`src/rtl/render_pkg.sv`:
```
// rtl/render_pkg.sv - Glyph geometry, timing defaults and FSM state type for render_number.
`timescale 1ns/1ps
package render_pkg;

    localparam int DIGIT_W          = 12;
    localparam int DIGIT_H          = 18;
    localparam int DIGIT_PIXELS     = DIGIT_W * DIGIT_H;
    localparam int DIGIT_CYCLES_DEF = 4 * DIGIT_PIXELS;

    typedef enum logic [2:0] {
        S_IDLE,
        S_CONV,
        S_LOAD,
        S_WAIT,
        S_DONE
    } state_e;

    // Largest value representable in ndigits decimal digits (10^ndigits - 1).
    function automatic longint unsigned max_value(input int ndigits);
        longint unsigned p;
        p = 64'd1;
        for (int k = 0; k < ndigits; k++) begin
            p = p * 64'd10;
        end
        return p - 64'd1;
    endfunction

endpackage

```
`src/rtl/bin2bcd.sv`:
```
// rtl/bin2bcd.sv - Iterative shift-add-3 binary to BCD converter, VAL_W cycles per conversion.
`timescale 1ns/1ps
module bin2bcd #(
    parameter int VAL_W   = 14,
    parameter int NDIGITS = 4
) (
    input  logic                   clk,
    input  logic                   rstn,
    input  logic                   start,
    input  logic [VAL_W-1:0]       value,
    output logic                   done,
    output logic [4*NDIGITS-1:0]   bcd
);

    localparam int BCD_W = 4 * NDIGITS;
    localparam int CNT_W = $clog2(VAL_W + 1);

    logic [VAL_W-1:0] bin_q, bin_d;
    logic [BCD_W-1:0] bcd_q, bcd_d;
    logic [BCD_W-1:0] adj;
    logic [CNT_W-1:0] cnt_q, cnt_d;
    logic             busy_q, busy_d;
    logic             done_q, done_d;

    function automatic logic [BCD_W-1:0] add3(input logic [BCD_W-1:0] b);
        logic [BCD_W-1:0] r;
        r = b;
        for (int k = 0; k < NDIGITS; k++) begin
            if (r[4*k +: 4] >= 4'd5) begin
                r[4*k +: 4] = r[4*k +: 4] + 4'd3;
            end
        end
        return r;
    endfunction

    // The load edge already performs the first shift (no add-3 needed on an
    // all-zero BCD field), so done is registered in the final step's cycle.
    always_comb begin
        bin_d  = bin_q;
        bcd_d  = bcd_q;
        cnt_d  = cnt_q;
        busy_d = busy_q;
        done_d = 1'b0;
        adj    = add3(bcd_q);
        if (start) begin
            bcd_d  = BCD_W'(value[VAL_W-1]);
            bin_d  = value << 1;
            cnt_d  = CNT_W'(VAL_W - 1);
            busy_d = (VAL_W > 1);
            done_d = (VAL_W == 1);
        end else if (busy_q) begin
            {bcd_d, bin_d} = {adj[BCD_W-2:0], bin_q, 1'b0};
            cnt_d          = cnt_q - CNT_W'(1);
            done_d         = (cnt_q == CNT_W'(1));
            busy_d         = (cnt_q != CNT_W'(1));
        end
    end

    always_ff @(posedge clk or negedge rstn) begin
        if (!rstn) begin
            bin_q  <= '0;
            bcd_q  <= '0;
            cnt_q  <= '0;
            busy_q <= 1'b0;
            done_q <= 1'b0;
        end else begin
            bin_q  <= bin_d;
            bcd_q  <= bcd_d;
            cnt_q  <= cnt_d;
            busy_q <= busy_d;
            done_q <= done_d;
        end
    end

    assign done = done_q;
    assign bcd  = bcd_q;

endmodule

```
`src/rtl/render_number.sv`:
```
// rtl/render_number.sv - Sequences per-digit glyph loads for a decimal number; RENDER_NUMBER_LZB_EN skips leading zeros.
`timescale 1ns/1ps
module render_number
    import render_pkg::*;
#(
    parameter int NDIGITS      = 4,
    parameter int VAL_W        = 14,
    parameter int DIGIT_CYCLES = DIGIT_CYCLES_DEF
) (
    input  logic             clk,
    input  logic             rstn,
    input  logic             start,
    input  logic [VAL_W-1:0] value,
    input  logic [9:0]       top,
    input  logic [9:0]       left,
    output logic             busy,
    output logic             done,
    output logic [11:0]      digit_addr,
    output logic [9:0]       dig_top,
    output logic [9:0]       dig_left,
    output logic             dig_rstn
);

    localparam int BCD_W = 4 * NDIGITS;
    localparam int IDX_W = (NDIGITS > 1) ? $clog2(NDIGITS) : 1;
    localparam int CNT_W = (DIGIT_CYCLES > 1) ? $clog2(DIGIT_CYCLES) : 1;
    localparam longint unsigned MAX_VAL = max_value(NDIGITS);

    state_e           state_q, state_d;
    logic [IDX_W-1:0] idx_q, idx_d;
    logic [CNT_W-1:0] wcnt_q, wcnt_d;
    logic [9:0]       org_top_q, org_top_d;
    logic [9:0]       org_left_q, org_left_d;
    logic [11:0]      addr_q, addr_d;
    logic [9:0]       dtop_q, dtop_d;
    logic [9:0]       dleft_q, dleft_d;
    logic             drstn_q, drstn_d;

    logic             accept;
    logic [VAL_W-1:0] sat_value;
    logic             conv_done;
    logic [BCD_W-1:0] bcd;
    logic             enter_load;
    logic [IDX_W-1:0] load_idx;
    logic [IDX_W-1:0] first_idx;
    logic [3:0]       digit;

    assign accept = (state_q == S_IDLE) && start;

    always_comb begin
        sat_value = value;
        if (64'(value) > MAX_VAL) begin
            sat_value = VAL_W'(MAX_VAL);
        end
    end

    bin2bcd #(
        .VAL_W   (VAL_W),
        .NDIGITS (NDIGITS)
    ) u_bin2bcd (
        .clk   (clk),
        .rstn  (rstn),
        .start (accept),
        .value (sat_value),
        .done  (conv_done),
        .bcd   (bcd)
    );

    // Index 0 is the most-significant digit.
`ifdef RENDER_NUMBER_LZB_EN
    always_comb begin
        first_idx = IDX_W'(NDIGITS - 1);
        for (int k = NDIGITS - 1; k >= 0; k--) begin
            if (bcd[4*(NDIGITS-1-k) +: 4] != 4'd0) begin
                first_idx = IDX_W'(k);
            end
        end
    end
`else
    assign first_idx = '0;
`endif

    always_comb begin
        state_d    = state_q;
        idx_d      = idx_q;
        wcnt_d     = wcnt_q;
        org_top_d  = org_top_q;
        org_left_d = org_left_q;
        addr_d     = addr_q;
        dtop_d     = dtop_q;
        dleft_d    = dleft_q;
        enter_load = 1'b0;
        load_idx   = idx_q;
        digit      = 4'd0;

        case (state_q)
            S_IDLE: begin
                if (start) begin
                    state_d    = S_CONV;
                    org_top_d  = top;
                    org_left_d = left;
                end
            end
            S_CONV: begin
                if (conv_done) begin
                    state_d    = S_LOAD;
                    enter_load = 1'b1;
                    load_idx   = first_idx;
                end
            end
            S_LOAD: begin
                state_d = S_WAIT;
                wcnt_d  = CNT_W'(DIGIT_CYCLES - 1);
            end
            S_WAIT: begin
                if (wcnt_q == '0) begin
                    if (idx_q == IDX_W'(NDIGITS - 1)) begin
                        state_d = S_DONE;
                    end else begin
                        state_d    = S_LOAD;
                        enter_load = 1'b1;
                        load_idx   = idx_q + IDX_W'(1);
                    end
                end else begin
                    wcnt_d = wcnt_q - CNT_W'(1);
                end
            end
            S_DONE: begin
                state_d = S_IDLE;
            end
            default: begin
                state_d = S_IDLE;
            end
        endcase

        // Glyph outputs are registered on entry to LOAD and then held through WAIT.
        if (enter_load) begin
            for (int k = 0; k < NDIGITS; k++) begin
                if (load_idx == IDX_W'(k)) begin
                    digit = bcd[4*(NDIGITS-1-k) +: 4];
                end
            end
            idx_d   = load_idx;
            addr_d  = 12'(digit) * 12'(DIGIT_PIXELS);
            dtop_d  = org_top_q;
            dleft_d = org_left_q + 10'(DIGIT_W) * 10'(load_idx);
        end

        drstn_d = (state_d != S_LOAD);
    end

    always_ff @(posedge clk or negedge rstn) begin
        if (!rstn) begin
            state_q    <= S_IDLE;
            idx_q      <= '0;
            wcnt_q     <= '0;
            org_top_q  <= '0;
            org_left_q <= '0;
            addr_q     <= '0;
            dtop_q     <= '0;
            dleft_q    <= '0;
            drstn_q    <= 1'b0;
        end else begin
            state_q    <= state_d;
            idx_q      <= idx_d;
            wcnt_q     <= wcnt_d;
            org_top_q  <= org_top_d;
            org_left_q <= org_left_d;
            addr_q     <= addr_d;
            dtop_q     <= dtop_d;
            dleft_q    <= dleft_d;
            drstn_q    <= drstn_d;
        end
    end

    assign busy       = (state_q != S_IDLE);
    assign done       = (state_q == S_DONE);
    assign digit_addr = addr_q;
    assign dig_top    = dtop_q;
    assign dig_left   = dleft_q;
    assign dig_rstn   = drstn_q;

endmodule
```
`config.mk`:
```
export PLATFORM = ihp-sg13g2
export DESIGN_NAME = render_number
export DESIGN_NICKNAME = d
export VERILOG_FILES = /design/src/rtl/render_pkg.sv /design/src/rtl/bin2bcd.sv /design/src/rtl/render_number.sv
export SDC_FILE = /design/constraint.sdc
export NUM_CORES = 1
export LEC_CHECK = 0
export BUFFER_PORTS_ARGS = -buffer_cell sg13g2_buf_1
export CORE_AREA = 18 18 142 145
export CTS_CLUSTER_SIZE = 4
export DETAILED_ROUTE_END_ITERATION = 10
export DIE_AREA = 0 0 160 163
export PLACE_DENSITY = 0.83
export SYNTH_ARGS = -nofsm -noshare
export SYNTH_HDL_FRONTEND = slang
export SYNTH_SLANG_ARGS = --single-unit
```
`constraint.sdc`:
```
create_clock -name clk -period 5.1 [get_ports clk]
set_input_delay 0.255 -clock clk [delete_from_list [all_inputs] [get_ports clk]]
set_output_delay 0.255 -clock clk [all_outputs]
set_load 0.01 [all_outputs]
```
==> metrics.csv <==
metric,value,unit
slew_viol_final,0,
ctsResizeCount,0,
ios,72,
yosys-top-cells-count,"100 x dfrbpq_1, 57 x o21ai_1, 43 x inv_1, 38 x nand2_1, 35 x mux2_1",
seq_area_frac_synth,53.08,%
initial_core_util,59.98,%
r2r_start,wcnt_q[0]$_DFFE_PN0P_,
hp-start,left[6],
cts_setup_buffers,0,
cts_tree,done,
drive_gt1_share,3.543,%
synth_cell_type_count,34,
drc,0,
grtUsageTotal,8.347,%
skew,0.008195,ns
cts_hold_buf,0,
synth_area_per_cell,17.96,um2
hold_path_depth,3,
gp_congestion,0.5206,
finalCritPeriodShare,41.65,%
power_leakage,391.4,nW
r2r-end,digit_addr[7]$_DFFE_PN0P_,
p_seq_share,55.1,%
setup_viol,0,
fp.dieW,160,um
ir_drop,4.427,mV
fin_cells,621,
taps,0,
worstSetupEndpointType,register,
min_period,2.124,ns
cp-start-kind,register,
critPathMaxFanout,8,
io_buffers,68,
p_comb_share,30.9,%
grt-ovfl-total,0,
hold_class,in2reg,
grt_start_max_net_pins,17,
detail_route.wl_per_cell,25.30,um
final_util,65.91,%
synth.most_common_cell,dfrbpq_1,
synthFlopType,dfrbpq_1,
power.switching,0.0008935,W
fmax,0.4707,GHz
cts.path.max_buffers,2,
synth_area,0.009230,mm2
violations,fanout limit,
status,"complete, but fails checks",
clock_latency,0.34,ns
max_stage_delay,0.26,ns
crit_slowest_cell,or4_1,
grt_pass1_vias,4074,
fp.coreArea,0.01539,mm2
worst_pin_slew,0.5235,ns
rrSetupSlack,2.98,ns
dpl.cell_count,592,
finalPower,0.003135,W
min_to,org_left_q[6]$_DFFE_PN0P_,
power_density,309.1,mW/mm2
ys_ff_latch,100,
synth_comb_area_leader,simple AND/OR/NAND/NOR gates,
routed_wl,15710,um
synth-xor-area-share,2.202,%
num_rows,33,
synth_area_leaders,"dfrbpq_1 53%, mux2_1 6.9%, o21ai_1 5.6%",
dp_hpwl,12260,um
num_vias,4041,
nets,648,
worstPathCellList,or4_1 > or4_1 > mux2_1 > buf_1 > buf_1 > mux4_1 > buf_1 > nor2_1 > a221oi_1 > a21o_1,
die_h,163,um
rsz0062_at_grt,false,
cts-root-buf,buf_4,
max-cap-violations,0,
finalInstanceArea,0.01014,mm2
n_fill_cell,717,
placed_area,0.009685,mm2
drt_iter0_drc,258,
cts_buffers,17,
p_clk_share,14.0,%
yosys_warnings,1,
swShare,28.50,%
critical_path_class,reg2reg,
htreeDepth,4,
crit_path_frequent_cell,buf_1,
synth_compound_area_share,13.63,%
firstDrtPassIters,4,
antennaDiodeCount,0,
yosys.area_share.simple,14.73,%
crit_required,5.32,ns
netlist_instances,514,
muxShareOfSynthArea,9.358,%
tns,0,ns
ant_nets,0,
vias_per_cell,6.507,
arrival,2.35,ns
drv_fanout,1,
clkSlewWorstSetupHoldPaths,0.04,ns
die_area,0.02608,mm2
r2r_cells,10,
cts.sinks,100,
relSlewSlack,79.12,%
yosys.area.top_type_share,53.08,%
grt_pass1_wl,25430,um
synth_top_area_cell,dfrbpq_1,
p_int,0.002242,W
hold_viol,0,
grt_antenna_before_repair,0,
syn2layout_area_growth,9.888,%
## stage by stage
step                hold WS, ns  worst slack [ns]
floorplan                0.2692             3.457
global placement         0.2703             3.061
detailed placement       0.2738             3.003
CTS                     0.05034             2.997
global route            0.03550             2.857
finish                  0.06524             2.976
## routing by layer
metal | share of wire, % | routed length [um] | track usage (%) | vias to the layer above
Metal5 | 0.0064 | 1 | 0 | -
Metal4 | 3.7 | 576 | 0 | 2
Metal3 | 42 | 6564 | 12.17 | 117
Metal2 | 55 | 8569 | 22.59 | 1848
Metal1 | - | - | - | 2074
## power groups by stage
stage	sequential [W]	combinational [W]	clock [W]
after global placement	0.00172	0.000915	0
after floorplan	0.00170	0.000762	0
final	0.00173	0.000969	0.000439
after global routing	0.00176	0.00108	0.000476
after CTS	0.00173	0.000972	0.000447
after detailed placement	0.00174	0.000962	0
## worst max path at each step
stage	from	end	slack, ns
after floorplan	wcnt_q[0]$_DFFE_PN0P_	digit_addr[9]$_DFFE_PN0P_	3.46
after global placement	wcnt_q[0]$_DFFE_PN0P_	digit_addr[10]$_DFFE_PN0P_	3.06
after detailed placement	wcnt_q[0]$_DFFE_PN0P_	digit_addr[10]$_DFFE_PN0P_	3.00
after CTS	wcnt_q[0]$_DFFE_PN0P_	digit_addr[7]$_DFFE_PN0P_	3.00
after global routing	state_q[2]$_DFF_PN0_	digit_addr[6]$_DFFE_PN0P_	2.86
final	wcnt_q[0]$_DFFE_PN0P_	digit_addr[7]$_DFFE_PN0P_	2.98
## critical path: cells and delay by family, from the launching register on
kind,cells,cell delay [ns]
compound gates,2,0.28
buf+inv,3,0.54
mux,2,0.40
flops,1,0.23
simple gates,3,0.57
## registers in the layout, summed over array words and instances (netlist names), 2 cells and up
signal	count
wcnt_q	10
digit_addr	9
u_bin2bcd.bcd	16
dig_left	10
org_top_q	10
org_left_q	10
u_bin2bcd.bin_q	13
state_q	3
dig_top	10
u_bin2bcd.cnt_q	4
idx_q	2
## layout make-up
class                      instances  area, um2  area share, %
timing repair buffer             113      820.1          8.086
tie                                3      21.77         0.2147
sequential                       100       4899          48.30
clock inverter                    12      65.32         0.6440
clock buffer                      17      391.9          3.864
inverter                          45      259.5          2.558
multi-input combinational        331       3685          36.33
## cells in the final DEF (no fill, tap or decap), types with 4 or more instances in the layout
cell type | synthesis | routed
buf_1 | 21 | 113
dfrbpq_1 | 100 | 100
o21ai_1 | 57 | 57
inv_1 | 43 | 55
nand2_1 | 38 | 38
mux2_1 | 35 | 35
nor2_1 | 33 | 33
a22oi_1 | 24 | 24
a21oi_1 | 22 | 22
and2_1 | 16 | 16
buf_8 | 3 | 16
a221oi_1 | 15 | 15
nand3_1 | 12 | 12
xnor2_1 | 12 | 12
or2_1 | 10 | 10
nor3_1 | 9 | 9
nand2b_1 | 8 | 8
mux4_1 | 6 | 6
nand3b_1 | 5 | 5
a21o_1 | 5 | 5
nor4_1 | 4 | 4
or4_1 | 4 | 4
and3_1 | 4 | 4
## kinds of logic after synthesis
| kind of cell | after synthesis |
|---|---|
| flip-flops | 100 |
| AND/OR/NAND/NOR | 153 |
| multiplexers | 41 |
| other | 1 |
| buffers and inverters | 82 |
| AO/OA/AOI/OAI | 123 |
| XOR/XNOR | 14 |
No activity file was read; power rests on OpenSTA's default activity.
